The PDK used here is IHP SG13G2 with a modified .lib file: the timing, capacitance and power values were changed, while the .lef, .gds and wire RC files are unchanged. All results below are for the modified .lib, and differ from what the original PDK gives.

### src/rtl/ascon_sbox_layer_seq_if.sv
// Handshake and S-box LUT bus for the sequential Ascon substitution layer.
// The slave side is the layer itself; the master side is its environment.
interface ascon_sbox_layer_seq_if;
    logic [4:0][63:0] state_i;
    logic             in_valid_i;
    logic             in_ready_o;
    logic [4:0][63:0] state_o;
    logic             out_valid_o;
    logic             out_ready_i;
    logic [63:0][4:0] sbox_addr_o;
    logic [63:0][4:0] sbox_data_i;
    logic             busy_o;

    modport slave (
        input  state_i,
        input  in_valid_i,
        output in_ready_o,
        output state_o,
        output out_valid_o,
        input  out_ready_i,
        output sbox_addr_o,
        input  sbox_data_i,
        output busy_o
    );

    modport master (
        output state_i,
        output in_valid_i,
        input  in_ready_o,
        input  state_o,
        input  out_valid_o,
        output out_ready_i,
        input  sbox_addr_o,
        output sbox_data_i,
        input  busy_o
    );
endinterface

### src/rtl/ascon_sbox_layer_seq.sv
// Ascon 5-bit S-box layer over 64 lanes, looked up LANES_PER_CYCLE lanes at a time
// through an external combinational LUT.
//
// state  | meaning
// IDLE   | ready for a new state, LUT address bus held at zero
// LOOKUP | driving one chunk of packed lane addresses per cycle
// DONE   | result held on state_o until downstream takes it
module ascon_sbox_layer_seq #(
    parameter int LANES_PER_CYCLE = 16
) (
    input  logic                  clk_i,
    input  logic                  rst_i,
    ascon_sbox_layer_seq_if.slave bus
);
    localparam int NUM_CHUNKS = 64 / LANES_PER_CYCLE;
    localparam int CNT_W      = (NUM_CHUNKS > 1) ? $clog2(NUM_CHUNKS) : 1;
    localparam logic [CNT_W-1:0] LAST_CHUNK = CNT_W'(NUM_CHUNKS - 1);

    typedef enum logic [1:0] {
        IDLE   = 2'd0,
        LOOKUP = 2'd1,
        DONE   = 2'd2
    } state_t;

    state_t           state_q;
    logic [CNT_W-1:0] chunk_q;
    logic [4:0][63:0] in_q;
    logic [4:0][63:0] res_q;
    logic             in_ready_q;
    logic             out_valid_q;
    logic             busy_q;
    logic [63:0]      lane_active;
    logic [63:0][4:0] addr;

    // A lane is active when it belongs to the chunk selected by the counter.
    always_comb begin
        lane_active = '0;
        for (int i = 0; i < 64; i++) begin
            lane_active[i] = (state_q == LOOKUP) &&
                             (CNT_W'(i / LANES_PER_CYCLE) == chunk_q);
        end
    end

    always_comb begin
        addr = '0;
        for (int i = 0; i < 64; i++) begin
            if (lane_active[i]) begin
                addr[i] = {in_q[0][i], in_q[1][i], in_q[2][i], in_q[3][i], in_q[4][i]};
            end
        end
    end

    always_ff @(posedge clk_i) begin
        if (rst_i) begin
            state_q     <= IDLE;
            chunk_q     <= '0;
            in_q        <= '0;
            res_q       <= '0;
            in_ready_q  <= 1'b1;
            out_valid_q <= 1'b0;
            busy_q      <= 1'b0;
        end else begin
            for (int i = 0; i < 64; i++) begin
                if (lane_active[i]) begin
                    res_q[0][i] <= bus.sbox_data_i[i][4];
                    res_q[1][i] <= bus.sbox_data_i[i][3];
                    res_q[2][i] <= bus.sbox_data_i[i][2];
                    res_q[3][i] <= bus.sbox_data_i[i][1];
                    res_q[4][i] <= bus.sbox_data_i[i][0];
                end
            end

            case (state_q)
                IDLE: begin
                    if (bus.in_valid_i) begin
                        in_q       <= bus.state_i;
                        chunk_q    <= '0;
                        state_q    <= LOOKUP;
                        in_ready_q <= 1'b0;
                        busy_q     <= 1'b1;
                    end
                end
                LOOKUP: begin
                    if (chunk_q == LAST_CHUNK) begin
                        chunk_q     <= '0;
                        state_q     <= DONE;
                        busy_q      <= 1'b0;
                        out_valid_q <= 1'b1;
                    end else begin
                        chunk_q <= chunk_q + CNT_W'(1);
                    end
                end
                DONE: begin
                    // Return to IDLE only; a new state is taken no earlier than next cycle.
                    if (bus.out_ready_i) begin
                        state_q     <= IDLE;
                        out_valid_q <= 1'b0;
                        in_ready_q  <= 1'b1;
                    end
                end
                default: begin
                    state_q     <= IDLE;
                    chunk_q     <= '0;
                    in_ready_q  <= 1'b1;
                    out_valid_q <= 1'b0;
                    busy_q      <= 1'b0;
                end
            endcase
        end
    end

    assign bus.in_ready_o  = in_ready_q;
    assign bus.out_valid_o = out_valid_q;
    assign bus.busy_o      = busy_q;
    assign bus.state_o     = res_q;
    assign bus.sbox_addr_o = addr;
endmodule
### src/flat_wrapper.sv
// flat-port wrapper written by rule: the top's interface ports become plain ports
module ascon_sbox_layer_seq_flat 
#(
    parameter int LANES_PER_CYCLE = 16
)
  (clk_i, rst_i, bus_state_i, bus_in_valid_i, bus_in_ready_o, bus_state_o, bus_out_valid_o, bus_out_ready_i, bus_sbox_addr_o, bus_sbox_data_i, bus_busy_o);
  ascon_sbox_layer_seq_if bus_i ();
  input  logic clk_i;
  input  logic rst_i;
  input wire logic [$bits(bus_i.state_i)-1:0] bus_state_i;
  input wire logic [$bits(bus_i.in_valid_i)-1:0] bus_in_valid_i;
  output wire logic [$bits(bus_i.in_ready_o)-1:0] bus_in_ready_o;
  output wire logic [$bits(bus_i.state_o)-1:0] bus_state_o;
  output wire logic [$bits(bus_i.out_valid_o)-1:0] bus_out_valid_o;
  input wire logic [$bits(bus_i.out_ready_i)-1:0] bus_out_ready_i;
  output wire logic [$bits(bus_i.sbox_addr_o)-1:0] bus_sbox_addr_o;
  input wire logic [$bits(bus_i.sbox_data_i)-1:0] bus_sbox_data_i;
  output wire logic [$bits(bus_i.busy_o)-1:0] bus_busy_o;
  assign bus_i.state_i = bus_state_i;
  assign bus_i.in_valid_i = bus_in_valid_i;
  assign bus_in_ready_o = bus_i.in_ready_o;
  assign bus_state_o = bus_i.state_o;
  assign bus_out_valid_o = bus_i.out_valid_o;
  assign bus_i.out_ready_i = bus_out_ready_i;
  assign bus_sbox_addr_o = bus_i.sbox_addr_o;
  assign bus_i.sbox_data_i = bus_sbox_data_i;
  assign bus_busy_o = bus_i.busy_o;
  ascon_sbox_layer_seq #(.LANES_PER_CYCLE(LANES_PER_CYCLE)) u_core (.clk_i(clk_i), .rst_i(rst_i), .bus(bus_i));
endmodule
### config.mk
export PLATFORM = ihp-sg13g2
export DESIGN_NAME = ascon_sbox_layer_seq_flat
export DESIGN_NICKNAME = d
export VERILOG_FILES = /design/src/rtl/ascon_sbox_layer_seq_if.sv /design/src/rtl/ascon_sbox_layer_seq.sv /design/src/flat_wrapper.sv
export SDC_FILE = /design/constraint.sdc
export NUM_CORES = 1
export LEC_CHECK = 0
export BUFFER_PORTS_ARGS = -buffer_cell sg13g2_buf_1
export CAP_MARGIN = 10
export CORE_AREA = 20 20 420 423
export CTS_CLUSTER_SIZE = 4
export DETAILED_ROUTE_END_ITERATION = 7
export DIE_AREA = 0 0 440 443
export LIB_FILES = /design/modified/sg13g2_stdcell_typ_1p20V_25C.lib
export PLACE_DENSITY = 0.67
export SYNTH_ARGS = -nofsm -noshare
export SYNTH_HDL_FRONTEND = slang
export SYNTH_SLANG_ARGS = --single-unit
### constraint.sdc
create_clock -name clk_i -period 1.2 [get_ports clk_i]
set_input_delay 0.06 -clock clk_i [delete_from_list [all_inputs] [get_ports clk_i]]
set_output_delay 0.06 -clock clk_i [all_outputs]
set_load 0.01 [all_outputs]
### ihp-sg13g2_excerpts/config.mk
# Some lines of ihp-sg13g2/config.mk
# A value set with ?= is a default, which the design's own settings replace.
export DONT_USE_CELLS += \
sg13g2_lgcp_1 \
sg13g2_sighold \
sg13g2_slgcp_1 \
sg13g2_dfrbp_2
export CORE_MARGIN ?= 17.5
export PLACE_DENSITY ?= 0.65
export MIN_ROUTING_LAYER    ?= Metal2
export MAX_ROUTING_LAYER    ?= Metal5
### ihp-sg13g2_excerpts/tech.lef
# Some lines of ihp-sg13g2/lef/sg13g2_tech.lef
LAYER Metal1
  TYPE ROUTING ;
  DIRECTION HORIZONTAL ;
  PITCH 0.42 ;
  WIDTH 0.16 ;
END Metal1
LAYER Metal2
  TYPE ROUTING ;
  DIRECTION VERTICAL ;
  PITCH 0.48 ;
  WIDTH 0.20 ;
END Metal2
LAYER Metal3
  TYPE ROUTING ;
  DIRECTION HORIZONTAL ;
  PITCH 0.42 ;
  WIDTH 0.20 ;
END Metal3
LAYER Metal4
  TYPE ROUTING ;
  DIRECTION VERTICAL ;
  PITCH 0.48 ;
  WIDTH 0.20 ;
END Metal4
LAYER Metal5
  TYPE ROUTING ;
  DIRECTION HORIZONTAL ;
  PITCH 0.42 ;
  WIDTH 0.20 ;
END Metal5
# Some lines of ihp-sg13g2/lef/sg13g2_stdcell.lef
SITE CoreSite
  CLASS CORE ;
  SIZE 0.48 BY 3.78 ;
END CoreSite
### ihp-sg13g2_excerpts/setRC.tcl
# Some lines of ihp-sg13g2/setRC.tcl
# kohm/um and pF/um, for estimates until the routed wires are extracted.
set_layer_rc -layer Metal2 -resistance 2.53519E-03 -capacitance 1.69121E-04
set_layer_rc -layer Metal3 -resistance 1.54329E-03 -capacitance 1.82832E-04
set_layer_rc -layer Metal4 -resistance 6.31424E-04 -capacitance 1.66454E-04
set_layer_rc -layer Metal5 -resistance 6.84051E-04 -capacitance 8.57431E-05
set_wire_rc -signal -resistance 2.07259E-03 -capacitance 1.73072E-04
set_wire_rc -clock -resistance 2.48603E-03 -capacitance 1.44812E-04
### ihp-sg13g2_excerpts/modified/cells.lib
/* modified .lib: these are not the original PDK's values */
/* Excerpt of the modified library that the flow read. Cells: for some kinds of gate, the type with
   the most instances after synthesis (run 1). It also covers part of the worst setup path after
   layout (run 1). Some of that path's arcs have their delay table, with only the index points near
   the path's slews and loads. Further tables are examples, with their first few index points only.
   Everything else is left out. */
/* /design/modified/sg13g2_stdcell_typ_1p20V_25C.lib (modified) */
library (sg13g2_stdcell_typ_1p20V_25C) {
  delay_model : table_lookup;
  capacitive_load_unit (1,pf);
  leakage_power_unit : "1pW";
  time_unit : "1ns";
  voltage_unit : "1V";
  input_threshold_pct_fall : 50;
  input_threshold_pct_rise : 50;
  nom_voltage : 1.2;
  output_threshold_pct_fall : 50;
  output_threshold_pct_rise : 50;
  slew_lower_threshold_pct_fall : 20;
  slew_lower_threshold_pct_rise : 20;
  slew_upper_threshold_pct_fall : 80;
  slew_upper_threshold_pct_rise : 80;
  power_lut_template (POWER_7x7ds1) {
    variable_1 : input_transition_time;
    variable_2 : total_output_net_capacitance;
  }
  lu_table_template (TIMING_DELAY_7x7ds1) {
    variable_1 : input_net_transition;
    variable_2 : total_output_net_capacitance;
  }
  power_lut_template (passive_POWER_7x1ds1) {
    variable_1 : input_transition_time;
  }
  cell (sg13g2_a21oi_1) {
    area : 9.072;
    cell_leakage_power : 264.442;
    pin (Y) {
      direction : "output";
      function : "!((A1*A2)+B1)";
      timing () {
        related_pin : "A1";
        timing_sense : negative_unate;
        timing_type : combinational;
        cell_rise (TIMING_DELAY_7x7ds1) {
          index_1 ("0.0186, 0.0966");
          index_2 ("0.001, 0.0234, 0.039");
          values ( \
            "0.0703653, 0.268054, 0.403104", \
            "0.108972, 0.316743, 0.452429" \
          );
        }
      }
    }
    pin (A1) {
      direction : "input";
      capacitance : 0.00277281;
    }
    pin (A2) {
      direction : "input";
      capacitance : 0.00280553;
    }
    pin (B1) {
      direction : "input";
      capacitance : 0.00264803;
    }
  }
  cell (sg13g2_and2_1) {
    area : 9.072;
    cell_leakage_power : 356.41;
    pin (X) {
      direction : "output";
      function : "(A*B)";
      timing () {
        related_pin : "A";
        timing_sense : positive_unate;
        timing_type : combinational;
        cell_rise (TIMING_DELAY_7x7ds1) {
          index_1 ("0.0186, 0.0966");
          index_2 ("0.001, 0.0234");
          values ( \
            "0.11138, 0.226938", \
            "0.165458, 0.282652" \
          );
        }
      }
    }
    pin (A) {
      direction : "input";
      capacitance : 0.00249171;
    }
    pin (B) {
      direction : "input";
      capacitance : 0.0024854;
    }
  }
  cell (sg13g2_and3_2) {
    area : 12.7008;
    pin (X) {
      direction : "output";
      function : "(A*B*C)";
      timing () {
        related_pin : "B";
        timing_sense : positive_unate;
        timing_type : combinational;
        cell_rise (TIMING_DELAY_7x7ds1) {
          index_1 ("0.0186, 0.0966");
          index_2 ("0.001, 0.0468");
          values ( \
            "0.203438, 0.352874", \
            "0.258021, 0.408124" \
          );
        }
      }
    }
    pin (A) {
      direction : "input";
      capacitance : 0.00250337;
    }
    pin (B) {
      direction : "input";
      capacitance : 0.00247348;
    }
    pin (C) {
      direction : "input";
      capacitance : 0.00247728;
    }
  }
  cell (sg13g2_buf_1) {
    area : 7.2576;
    cell_leakage_power : 313.3;
    pin (X) {
      direction : "output";
      function : "A";
    }
    pin (A) {
      direction : "input";
      capacitance : 0.00196915;
    }
  }
  cell (sg13g2_buf_16) {
    area : 45.36;
    pin (X) {
      direction : "output";
      function : "A";
      timing () {
        related_pin : "A";
        timing_sense : positive_unate;
        timing_type : combinational;
        cell_rise (TIMING_DELAY_7x7ds1) {
          index_1 ("0.0186, 0.0966, 0.174");
          index_2 ("0.001, 0.3744");
          values ( \
            "0.0526114, 0.122145", \
            "0.0879934, 0.158649", \
            "0.110944, 0.183496" \
          );
        }
      }
    }
    pin (A) {
      direction : "input";
      capacitance : 0.0148334;
    }
  }
  cell (sg13g2_dfrbpq_1) {
    area : 48.9888;
    cell_leakage_power : 842.351;
    pin (Q) {
      direction : "output";
      function : "IQ";
    }
    pin (CLK) {
      direction : "input";
      capacitance : 0.00193878;
      internal_power () {
        rise_power (passive_POWER_7x1ds1) {
          index_1 ("0.0186, 0.0966, 0.174");
          values ( \
            "0.0125934, 0.012153, 0.0121831" \
          );
        }
      }
    }
    pin (D) {
      direction : "input";
      capacitance : 0.000993734;
    }
    pin (RESET_B) {
      direction : "input";
      capacitance : 0.00356066;
    }
    ff (IQ,IQN) {
      clear : "RESET_B'";
      clocked_on : "CLK";
      next_state : "D";
    }
  }
  cell (sg13g2_dfrbpq_2) {
    area : 50.8032;
    pin (Q) {
      direction : "output";
      function : "IQ";
      timing () {
        related_pin : "CLK";
        timing_sense : non_unate;
        timing_type : rising_edge;
        cell_rise (TIMING_DELAY_7x7ds1) {
          index_1 ("0.0186, 0.0966, 0.174");
          index_2 ("0.001, 0.0468");
          values ( \
            "0.222747, 0.318196", \
            "0.272687, 0.368124", \
            "0.306851, 0.402266" \
          );
        }
      }
    }
    pin (CLK) {
      direction : "input";
      capacitance : 0.00194534;
    }
    pin (D) {
      direction : "input";
      capacitance : 0.000996296;
    }
    pin (RESET_B) {
      direction : "input";
      capacitance : 0.0035915;
    }
    ff (IQ,IQN) {
      clear : "RESET_B'";
      clocked_on : "CLK";
      next_state : "D";
    }
  }
  cell (sg13g2_inv_1) {
    area : 5.4432;
    cell_leakage_power : 135.457;
    pin (Y) {
      direction : "output";
      function : "!(A)";
      timing () {
        related_pin : "A";
        timing_sense : negative_unate;
        timing_type : combinational;
        cell_rise (TIMING_DELAY_7x7ds1) {
          index_1 ("0.0186, 0.0966, 0.174");
          index_2 ("0.001, 0.0234");
          values ( \
            "0.0195365, 0.0806521", \
            "0.0378417, 0.12101", \
            "0.0469863, 0.152978" \
          );
        }
      }
    }
    pin (A) {
      direction : "input";
      capacitance : 0.00223661;
    }
  }
  cell (sg13g2_mux2_1) {
    area : 18.144;
    cell_leakage_power : 426.166;
    pin (X) {
      direction : "output";
      function : "(!S*A0)+(S*A1)";
      timing () {
        related_pin : "A0";
        timing_sense : positive_unate;
        timing_type : combinational;
        cell_rise (TIMING_DELAY_7x7ds1) {
          index_1 ("0.0186, 0.0966");
          index_2 ("0.001, 0.0234");
          values ( \
            "0.0832059, 0.157582", \
            "0.120608, 0.195335" \
          );
        }
      }
      internal_power () {
        related_pin : "S";
        rise_power (POWER_7x7ds1) {
          index_1 ("0.0186, 0.0966, 0.174");
          index_2 ("0.001, 0.0234");
          values ( \
            "0.00943984, 0.00983566", \
            "0.00934485, 0.0097206", \
            "0.0093124, 0.00961452" \
          );
        }
      }
    }
    pin (A0) {
      direction : "input";
      capacitance : 0.00272494;
    }
    pin (A1) {
      direction : "input";
      capacitance : 0.00282692;
    }
    pin (S) {
      direction : "input";
      capacitance : 0.0049493;
    }
  }
  cell (sg13g2_nand2b_1) {
    area : 9.072;
    cell_leakage_power : 266.239;
    pin (Y) {
      direction : "output";
      function : "!(!A_N*B)";
      timing () {
        related_pin : "A_N";
        timing_sense : positive_unate;
        timing_type : combinational;
        cell_rise (TIMING_DELAY_7x7ds1) {
          index_1 ("0.0186, 0.0966, 0.174");
          index_2 ("0.001, 0.0234");
          values ( \
            "0.0698005, 0.157534", \
            "0.114491, 0.20299", \
            "0.142677, 0.231985" \
          );
        }
      }
    }
    pin (A_N) {
      direction : "input";
      capacitance : 0.00215249;
    }
    pin (B) {
      direction : "input";
      capacitance : 0.00290436;
    }
  }
  cell (sg13g2_nor2b_1) {
    area : 9.072;
    cell_leakage_power : 186.269;
    pin (Y) {
      direction : "output";
      function : "!(A+!B_N)";
      internal_power () {
        related_pin : "B_N";
        rise_power (POWER_7x7ds1) {
          index_1 ("0.0186, 0.0966, 0.174");
          index_2 ("0.001, 0.0234, 0.039");
          values ( \
            "0.00576291, 0.00598382, 0.00596805", \
            "0.00563132, 0.00591409, 0.00603783", \
            "0.00558727, 0.00584699, 0.00585601" \
          );
        }
      }
    }
    pin (A) {
      direction : "input";
      capacitance : 0.00225108;
    }
    pin (B_N) {
      direction : "input";
      capacitance : 0.00174477;
    }
  }
  cell (sg13g2_nor2b_2) {
    area : 12.7008;
    pin (Y) {
      direction : "output";
      function : "!(A+!B_N)";
      timing () {
        related_pin : "B_N";
        timing_sense : positive_unate;
        timing_type : combinational;
        cell_rise (TIMING_DELAY_7x7ds1) {
          index_1 ("0.0186, 0.0966");
          index_2 ("0.001, 0.0468");
          values ( \
            "0.080914, 0.220401", \
            "0.120082, 0.259691" \
          );
        }
      }
    }
    pin (A) {
      direction : "input";
      capacitance : 0.00436717;
    }
    pin (B_N) {
      direction : "input";
      capacitance : 0.00206396;
    }
  }
  cell (sg13g2_o21ai_1) {
    area : 9.072;
    cell_leakage_power : 268.477;
    pin (Y) {
      direction : "output";
      function : "!((A1+A2)*B1)";
      timing () {
        related_pin : "A1";
        timing_sense : negative_unate;
        timing_type : combinational;
        cell_rise (TIMING_DELAY_7x7ds1) {
          index_1 ("0.0186, 0.0966, 0.174");
          index_2 ("0.001, 0.0234");
          values ( \
            "0.0735256, 0.24599", \
            "0.104883, 0.281635", \
            "0.125272, 0.312142" \
          );
        }
      }
    }
    pin (A1) {
      direction : "input";
      capacitance : 0.00276467;
    }
    pin (A2) {
      direction : "input";
      capacitance : 0.00273929;
    }
    pin (B1) {
      direction : "input";
      capacitance : 0.0026319;
    }
  }
  cell (sg13g2_tiehi) {
    area : 7.2576;
    cell_leakage_power : 81.8732;
    pin (L_HI) {
      direction : "output";
      function : "1";
    }
  }
  cell (sg13g2_xor2_1) {
    area : 14.5152;
    cell_leakage_power : 360.393;
    pin (X) {
      direction : "output";
      function : "(A^B)";
      timing () {
        related_pin : "A";
        timing_sense : non_unate;
        timing_type : combinational;
        cell_rise (TIMING_DELAY_7x7ds1) {
          index_1 ("0.0186, 0.0966, 0.174");
          index_2 ("0.001, 0.0234, 0.039");
          values ( \
            "0.0710587, 0.230707, 0.34005", \
            "0.105681, 0.270758, 0.380457", \
            "0.126868, 0.304472, 0.415089" \
          );
        }
      }
    }
    pin (A) {
      direction : "input";
      capacitance : 0.00563036;
    }
    pin (B) {
      direction : "input";
      capacitance : 0.0050329;
    }
  }
}
(results with the modified .lib)
---- The excerpt's cells in the synthesized netlist (run 1) ----
instances and area
  library cell                   count  total area (um^2)
  nor2b_1                        1,282  11,630.3
  dfrbpq_1                       647    31,695.8
  mux2_1                         640    11,612.2
  and2_1                         320    2,903.0
  buf_1                          125    907.2
  buf_16                         33     1,496.9
  a21oi_1                        4      36.3
  nand2b_1                       4      36.3
  nor2b_2                        2      25.4
  o21ai_1                        2      18.1
  inv_1                          2      10.9
  xor2_1                         1      14.5
  and3_2                         1      12.7
  tiehi                          1      7.3
  types not in the excerpt (13)  123    2,240.7
  total                          3,187  62,647.5

---- Worst setup path after layout (run 1), arc by arc ----
Extracted parasitics: loads include the wires, and delays are computed at the effective capacitance, not at the whole load.
launch
  path kind ............................... register to output
  clock arrival at the launching flip-flop .. 0.3678 ns
arc by arc
  library cell  pins      edge in and out  input wire delay (ns)  input transition (ns)  load (pF)  cell delay (ns)
  dfrbpq_2      CLK -> Q  rise -> rise     0.0000                 0.0175                 0.0147     0.2505
  nor2b_2       B_N -> Y  rise -> rise     0.0001                 0.0572                 0.0087     0.1236
  and3_2        B -> X    rise -> rise     0.0001                 0.0597                 0.0173     0.2854
  buf_2         A -> X    rise -> rise     0.0001                 0.1001                 0.0092     0.1008
  buf_8         A -> X    rise -> rise     0.0001                 0.0311                 0.0552     0.0771
  buf_16        A -> X    rise -> rise     0.0028                 0.0377                 0.0616     0.0721
  buf_8         A -> X    rise -> rise     0.0015                 0.0274                 0.0141     0.0613
  and2_1        A -> X    rise -> rise     0.0001                 0.0196                 0.0152     0.1850
  buf_2         A -> X    rise -> rise     0.0004                 0.1214                 0.0132     0.1131
end of the path
  data arrival time ....................... 1.6420 ns
  required time ........................... 1.1400 ns
  setup slack ............................. -0.5020 ns

(results with the modified .lib)
==> out/results.tsv, run 1 <==
metric	value	unit
grt_pass1_vias	34940	
register_area	0.03170	sq mm
pin_count	1287	
rows	105	
nWellTaps	0	
endpoint	bus_sbox_addr_o[204]	
cts-buffers-inserted	211	
slew_headroom	0.9040	
num_vias	36080	
setup.worst_path.start	u_core.state_q[0]	
violations	fanout limit, setup timing	
start_util	0.3948	
clk_path_buf_depth	4	
dp_hpwl	170.3	mm
vdd_drop_max	28.26	mV
cp-end-kind	output port	
drt_iter0_markers	3370	
place_congestion	0.6925	
setup_slack	-0.5020	ns
grt_max_degree	17	
fin_crit	1.702	ns
core	0.1587	sq mm
cts_tree	done	
max_freq	0.5875	GHz
whs	0.06963	ns
clk_latency	0.37	ns
fanout_violations	1	
skew	0.01221	ns
viasPerCell	5.668	
outcome	finished, violations left	
synth.distinct_cells	27	
synth_common_cells	1282 x nor2b_1, 647 x dfrbpq_1, 640 x mux2_1	
grt_overflow	0	
syn-instance-count	3187	
clk_pin_slew_worst_paths	0.02	ns
cp-start-kind	flip-flop	
chipWidth	440	um
nets	7004	
fin_crit_sh	1.418	
wire_per_inst	38.47	um
cts_root_buffer	buf_16	
hold_violations	0	
yosysTopAreaCellShare	0.5059	
yosys.area.top_type	dfrbpq_1	
syn_area	0.06265	sq mm
yosys_most_used_dff	dfrbpq_1	
crit_path_max_incr_delay	0.29	ns
cts.htree.levels	5	
final_util	0.6664	
dieArea	0.1949	sq mm
die_h	443	um
cp_data_arrival_time	1.64	ns
ff2ff_path_depth	12	
track_usage	0.1474	
syn2layout_area_growth	68.81	%
required	1.14	ns
ys_top_cells_by_area	dfrbpq_1 51%, nor2b_1 19%, mux2_1 19%, and2_1 4.6%, buf_8 2.7%	
wl	244.9	mm
worstMarginPinSlew	0.2406	ns
powerDensity	758.8	mW/mm^2
setup_viol	837	
hold_class	primary input to flip-flop	
cpMaxStageDelayCell	and3_2	
antenna_found_initial	2	
max-cap-violations	0	
synth_seq_area_share	0.5059	
synth-seq-cells	647	
hold_path_depth	3	
crit_type	flip-flop to output port	
ant_nets	0	
drcViolationCount	0	
multiInputGateArea	0.02649	sq mm
synth_most_common_cell	nor2b_1	
power.leakage	8217	nW
clock-sinks	647	
synth_warnings	1	
r2r_setup_slack	-0.39	ns
portBuffers	1286	
syn_area_per_cell	19.66	sq um
path_cells	nor2b_2 > and3_2 > buf_2 > buf_8 > buf_16 > buf_8 > and2_1 > buf_2	
num-fill-cells	6616	
r2r-start	u_core.chunk_q[1]	
drive_above_1_share	0.1406	
worstReg2RegEnd	u_core.bus.state_o[306]	
final_max_slew_viol_count	0	
firstDrtPassIters	5	
rsz0062_at_grt	yes	
grt_pass1_wl	316.3	mm
path_max_fanout	5	
-- worst min path at each step --
| stage | startpoint | end |
|---|---|---|
| after floorplan | bus_in_valid_i | u_core.state_q[0] |
| after global placement | bus_in_valid_i | u_core.state_q[0] |
| after detailed placement | bus_in_valid_i | u_core.state_q[0] |
| after CTS | bus_sbox_data_i[275] | u_core.bus.state_o[311] |
| after global routing | bus_sbox_data_i[181] | u_core.bus.state_o[228] |
| final | bus_sbox_data_i[181] | u_core.bus.state_o[228] |
-- kinds of logic after synthesis --
group,count (synthesis),share of synthesized area
AO/OA/AOI/OAI,9,0.001418
XOR/XNOR,1,0.0002317
buffers and inverters,269,0.07203
flip-flops,647,0.5059
multiplexers,640,0.1854
other,1,0.0001158
AND/OR/NAND/NOR,1620,0.2349
-- per-stage QoR --
| stage | instance area (sq um) | cells | TNS (ns) | power, mW | setup WS (ns) |
|---|---|---|---|---|---|
| floorplan | 67340 | 3833 | -0.4687 | 38.30 | -0.005858 |
| CTS | 100100 | 6295 | -312.46 | 78.70 | -0.5435 |
| global route | 105800 | 6366 | -310.46 | 81.63 | -0.6772 |
| finish | 105800 | 6366 | -189.91 | 80.24 | -0.5020 |
| detailed placement | 76360 | 5384 | -236.34 | 39.74 | -0.4430 |
| global placement | 76330 | 5380 | -202.08 | 39.68 | -0.4199 |
-- critical path, delay by kind of cell (launching register included) --
family / cells / cell delay [ns]
AND/OR/NAND/NOR: 3 / 0.59
buffers and inverters: 5 / 0.42
flip-flops: 1 / 0.25
-- cell type report --
cell class	count	area share
clock buffers	218	0.09170
repair buffers	2581	0.3135
tie cells	647	0.04440
diodes	1	0.00005147
flip-flops and latches	647	0.2997
inverters	2	0.0001201
multi-input cells	2270	0.2505
-- what timing repair did --
action	4_1_cts	5_1_grt
setup buffers	66	107
endpoints found under the hold margin	633	3
pin swaps	27	6
gates resized for setup	595	506
setup endpoints to repair	960	960
hold buffers	632	3
-- power by group --
| group | internal (mW) | switching (mW) |
|---|---|---|
| sequential | 34.7 | 0.424 |
| combinational | 5.12 | 2.58 |
| clock | 28.8 | 8.57 |
-- metal layers --
| layer | vias to the layer above | GRT usage | wire (um) |
|---|---|---|---|
| Metal1 | 16500 | - | - |
| Metal2 | 17440 | 0.3705 | 124700 |
| Metal3 | 2102 | 0.2197 | 98360 |
| Metal4 | 34 | 0.01634 | 21370 |
| Metal5 | - | 0 | 416 |
-- placed cells by master (no fill, tap or decap), drive strengths merged --
cell type and n:
dfrbpq 647, antennanp 1, mux2 640, a21oi 4
xor2 1, o21ai 2, and3 2, tiehi 647
a22oi 2, dlygate4sd3 635, nand2b 5, a21o 1
nor2b 1284, buf 2164, nor2 4, nand2 1
inv 2, nor4 1, nor3 2, nand3b 1
and2 320
-- registers in the layout (all words and copies together) (netlist names) --
register	count
u_core.state_q	2
u_core.bus.busy_o	1
u_core.in_q	320
u_core.chunk_q	2
u_core.bus.in_ready_o	1
u_core.bus.out_valid_o	1
u_core.bus.state_o	320
(Power assumes the default switching activity.)
==> inputs of run 2 (changes only) <==
CORE_AREA = not set   (was 20 20 420 423)
CORE_ASPECT_RATIO = 1.5   (was not set)
CORE_MARGIN = 20   (was not set)
CORE_UTILIZATION = 40   (was not set)
DIE_AREA = not set   (was 0 0 440 443)
PLACE_DENSITY = 0.68   (was 0.67)
SETUP_SLACK_MARGIN = 0.2   (was not set)
(results with the modified .lib)
==> run 2 against run 1 <==
Against the previous run: the flow still finishes with violations (fanout limit, setup timing); sequential power about the same; critical path depth increased by 4; clock-buffer cell count stayed put; setup slack lost 0.095 ns; clock skew hardly changed; fmax decreased by 5.3%; flip-flop and latch count unchanged; power decreased by 0.92%; critical path type unchanged; critical endpoint is now bus_sbox_addr_o[54].
==> out/results.tsv, run 2 (synthesis results as in run 1) <==
metric	value	unit	change
viasPerCell	5.624		-0.78%
cp-end-kind	output port		
ant_nets	0		unchanged
skew	0.01218	ns	-0.00003090 ns
power.leakage	7904	nW	-3.8%
cp-start-kind	flip-flop		
drive_above_1_share	0.1308		-0.009848
cts.htree.levels	5		unchanged
clk_path_buf_depth	4		unchanged
required	1.14	ns	about the same
vdd_drop_max	14.01	mV	-50%
antenna-diode-count	0		-1
syn2layout_area_growth	63.91	%	
grt_max_degree	17		unchanged
drt_iter0_markers	2931		-13%
dp_hpwl	164.3	mm	-3.5%
path_max_fanout	5		unchanged
max_freq	0.5564	GHz	-5.3%
wl_metal3	108.8	mm	+11%
setup_slack	-0.5973	ns	-0.09529 ns
wire_per_inst	38.25	um	-0.55%
num-fill-cells	6362		-3.8%
core	0.1548	sq mm	-2.4%
wl	242.2	mm	-1.1%
multiInputGateArea	0.02650	sq mm	about the same
grt_pass1_wl	313.1	mm	-1.0%
cts-buffers-inserted	211		unchanged
violations	fanout limit, setup timing		
register_area	0.03170	sq mm	about the same
track_usage	0.1496		+0.002193
clk_latency	0.38	ns	about the same
firstDrtPassIters	5		unchanged
final_cell_mix	1333 x buf_1, 1282 x nor2b_1, 647 x tiehi		
cp_data_arrival_time	1.74	ns	+0.10 ns
drcViolationCount	0		unchanged
cts_root_buffer	buf_16		
clock-sinks	647		unchanged
start_util	0.4046		+0.009811
antenna_found_initial	1		-1
pin_count	1287		unchanged
fin_crit_sh	1.498		+0.07941
powerDensity	774.2	mW/mm^2	+2.0%
dieArea	0.1905	sq mm	-2.3%
hold_violations	0		unchanged
nets	6971		-0.47%
totalPowerFinal	79.50	mW	-0.92%
clk_pin_slew_worst_paths	0.02	ns	about the same
hold_class	primary input to flip-flop		
grt_pass1_vias	34990		+0.15%
wl_metal2	113.5	mm	-9.0%
grt_overflow	0		unchanged
rows	127		+21%
max-cap-violations	0		unchanged
nWellTaps	0		unchanged
routed.top_layer	Metal5		
outcome	finished, violations left		
final_max_slew_viol_count	0		unchanged
rsz0062_at_grt	yes		
setup_viol	957		+14%
worstMarginPinSlew	0.2217	ns	-0.01893 ns
crit_type	flip-flop to output port		
final_util	0.6631		-0.003276
final_common_cell	buf_1		
place_congestion	0.7040		+1.7%
chipWidth	363.1	um	-17%
portBuffers	1286		unchanged
routed-wl-metal4	18.47	mm	-14%
slew_headroom	0.9116		+0.007549
cts_tree	done		
fanout_violations	1		unchanged
fin_crit	1.797	ns	+0.09529 ns
die_h	524.7	um	+18%
num_vias	35610		-1.3%
==> run 2: changes by cell type in the layout (fill, tap and decap cells not counted), moves of 6 or more <==
cell           previous run  this run
buf_16                  386       325
buf_8                    83        45
buf_2                   390       420
buf_1                  1304      1333
dlygate4sd3_1           635       641
==> run 2: path summary, 6_finish.rpt <==
check	cells after the start	to	start	slack (ns)
max	12	bus_sbox_addr_o[54]	u_core.state_q[0]	-0.60
min	4	u_core.bus.state_o[312]	bus_sbox_data_i[280]	0.11
max reg2reg	12	u_core.bus.state_o[142]	u_core.state_q[0]	-0.48
min reg2reg	2	u_core.bus.busy_o	u_core.bus.busy_o	0.42
==> run 2: worst max-delay path, cell delays in order, from the launching register on <==
cell      delay, ns
dfrbpq_2       0.25
buf_2          0.08
buf_8          0.06
nand2b_1       0.09
buf_1          0.08
nor3_2         0.10
buf_2          0.12
buf_16         0.08
buf_16         0.06
buf_16         0.06
buf_16         0.06
and2_1         0.20
buf_2          0.12
==> run 2: metal layers <==
layer,GRT usage,vias to the layer above
Metal5,0.001248,-
Metal2,0.3458,17010
Metal1,-,16420
Metal3,0.2491,2092
Metal4,0.01261,86
==> run 2: per-stage QoR <==
step                TNS (ns)  worst slack [ns]  instances  cell area (sq um)  hold slack (ns)
finish               -300.26           -0.5973       6332             102700           0.1098
detailed placement   -246.01           -0.5117       5357              76150           0.3032
floorplan            -0.8556         -0.005840       3833              68580           0.1806
CTS                  -308.25           -0.6245       6261              99930        0.0004843
global placement     -203.86           -0.4734       5356              76140           0.2847
global route         -415.05           -0.7559       6332             102700          0.01197
==> run 2: final cells by class <==
type	instances	area share
Sequential cell	647	0.3087
Timing Repair Buffer	2548	0.2930
Multi-Input combinational cell	2270	0.2580
Clock buffer	218	0.09444
Tie cell	647	0.04573
Inverter	2	0.0001060
==> run 2: repair_timing <==
item	CTS	global route
hold buffers	641	0
endpoints found under the setup margin	964	973
pin swaps	35	3
gates resized for setup	543	215
setup buffers	45	71
hold endpoints to repair	642	0
==> run 2: where the power goes <==
group,switching [mW],internal (mW)
Combinational,2.52,4.52
Sequential,0.442,34.7
Clock,8.46,28.8
==> inputs of run 3 (changes only) <==
SETUP_SLACK_MARGIN = 0.15   (was 0.2)
(results with the modified .lib)
==> run 3 against run 2 <==
Against the previous run: clock-buffer cell count is the same; sequential share of layout area down 0.37 points; largest power group unchanged; non-clock buffer count up 33; critical endpoint is now u_core.chunk_q[0]; the run still ends with fanout limit, setup timing unresolved; power grew 0.22%; global-route usage grew 0.60 points; routed wire length increased by 2.1%; design area increased by 1.2%; combinational power rose by 3%; worst hold slack worse by 0.049 ns; cell count up 0.52%; register-to-register slack worse by 0.53 ns.
==> out/results.tsv, run 3 (synthesis results as in run 1) <==
metric	value	unit	change
track_usage	0.1556		+0.005985
start_util	0.4046		unchanged
nWellTaps	0		unchanged
wl	247.3	mm	+2.1%
num_vias	36300		+1.9%
slew_headroom	0.8563		-0.05523
skew	0.01095	ns	-0.001225 ns
final_cell_mix	1303 x buf_1, 1282 x nor2b_1, 647 x tiehi		
cts_root_buffer	buf_16		
rows	127		unchanged
max-cap-violations	0		unchanged
outcome	finished, violations left		
drt_iter0_markers	3149		+7.4%
powerDensity	766.5	mW/mm^2	-0.99%
num-fill-cells	6313		-0.77%
hold_violations	0		unchanged
power.leakage	7907	nW	about the same
grt_pass1_vias	35630		+1.8%
rsz0062_at_grt	yes		
clk_pin_slew_worst_paths	0.02	ns	about the same
fin_crit_sh	1.841		+0.3429
violations	fanout limit, setup timing		
ant_nets	0		unchanged
syn2layout_area_growth	65.92	%	
register_area	0.03170	sq mm	about the same
cts_tree	done		
cp-start-kind	flip-flop		
drive_above_1_share	0.1430		+0.01220
wire_per_inst	38.86	um	+1.6%
vdd_drop_max	16.21	mV	+16%
firstDrtPassIters	5		unchanged
clock-sinks	647		unchanged
viasPerCell	5.702		+1.4%
core	0.1548	sq mm	unchanged
cts-buffers-inserted	211		unchanged
cp-end-kind	flip-flop		
dieArea	0.1905	sq mm	unchanged
required	1.39	ns	+0.25 ns
max_freq	0.4527	GHz	-19%
fanout_violations	1		unchanged
chipWidth	363.1	um	unchanged
clk_latency	0.38	ns	about the same
dp_hpwl	166.9	mm	+1.6%
antenna-diode-count	0		unchanged
final_common_cell	buf_1		
final_max_slew_viol_count	0		unchanged
grt_overflow	0		unchanged
clk_path_buf_depth	4		unchanged
portBuffers	1286		unchanged
multiInputGateArea	0.02652	sq mm	about the same
cp_common_cell	buf_1		
die_h	524.7	um	unchanged
fin_crit	2.209	ns	+0.4115 ns
antenna_found_initial	3		+2
worstMarginPinSlew	0.3602	ns	+0.1385 ns
crit_path_max_incr_delay	0.24	ns	about the same
grt_max_degree	17		unchanged
drcViolationCount	0		unchanged
cpMaxStageDelayCell	dfrbpq_2		
grt_pass1_wl	324.5	mm	+3.6%
path_max_fanout	2		-3
final_util	0.6713		+0.008132
nets	7004		+0.47%
setup_slack	-1.009	ns	-0.4115 ns
setup_viol	945		-1.3%
cp_data_arrival_time	2.40	ns	+0.66 ns
cts.htree.levels	5		unchanged
hold_class	primary input to flip-flop		
place_congestion	0.7012		-0.40%
dp_worst_setup_slack	-0.6218	ns	-0.1101 ns
crit_type	flip-flop to flip-flop		
pin_count	1287		unchanged
[run 3: cell count changes in the layout (fill, tap and decap cells not counted), sizes merged]
cell / change
buf: +38
dlygate4sd3: -5
[run 3: stage by stage]
| step | hold slack (ns) | instances | area, sq um | power [mW] | setup TNS, ns |
|---|---|---|---|---|---|
| 2_1_floorplan | 0.1806 | 3833 | 68380 | 38.54 | -0.4672 |
| 3_3_place_gp | 0.2855 | 5365 | 76260 | 39.64 | -214.61 |
| 3_5_place_dp | 0.2846 | 5368 | 76280 | 39.70 | -242.56 |
| 4_1_cts | 0.0004884 | 6312 | 101900 | 78.65 | -302.36 |
| 5_1_grt | 0.0004318 | 6365 | 103900 | 80.98 | -411.22 |
| 6_report | 0.06063 | 6365 | 103900 | 79.68 | -315.57 |
[run 3: cell type report]
| type | instances | area share |
|---|---|---|
| clock buffers | 218 | 0.09330 |
| inverters | 2 | 0.0001047 |
| multi-input cells | 2270 | 0.2551 |
| flip-flops and latches | 647 | 0.3050 |
| tie cells | 647 | 0.04518 |
| repair buffers | 2581 | 0.3013 |
[run 3: worst max-delay path: cells and delay by family (launching register included)]
kind | cells | cell delay [ns]
buffers and inverters | 23 | 1.46
flip-flops | 1 | 0.24
AND/OR/NAND/NOR | 2 | 0.24
AO/OA/AOI/OAI | 1 | 0.10
[run 3: routing by layer]
metal / vias to the layer above / global-route usage / part of all wire / routed length (um)
Metal2: 17290 / 0.3690 / 0.47 / 117100
Metal5: - / 0.002639 / 0.0077 / 1893
Metal3: 2394 / 0.2500 / 0.44 / 108700
Metal1: 16490 / - / - / -
Metal4: 122 / 0.01338 / 0.079 / 19640
[run 3: where the power goes]
part | switching (mW) | internal, mW | total (mW)
logic | 2.58 | 4.65 | 7.23
clock network | 8.48 | 28.8 | 37.3
registers | 0.415 | 34.7 | 35.1
total | 11.5 | 68.2 | 79.7
[run 3: worst paths after layout]
kind	startpoint	endpoint	slack [ns]	cells after the start
min reg2reg	u_core.bus.out_valid_o	u_core.bus.out_valid_o	0.42	2
max	u_core.state_q[0]	u_core.chunk_q[0]	-1.01	26
max reg2reg	u_core.state_q[0]	u_core.chunk_q[0]	-1.01	26
min	bus_sbox_data_i[19]	u_core.bus.state_o[3]	0.06	4
[run 3: repair_timing]
action                                  CTS  global route
setup buffers                            91            52
hold buffers                            635             1
endpoints found under the hold margin   636             1
pin swaps                                38             5
gates resized for setup                 741           159
endpoints found under the setup margin  960           965
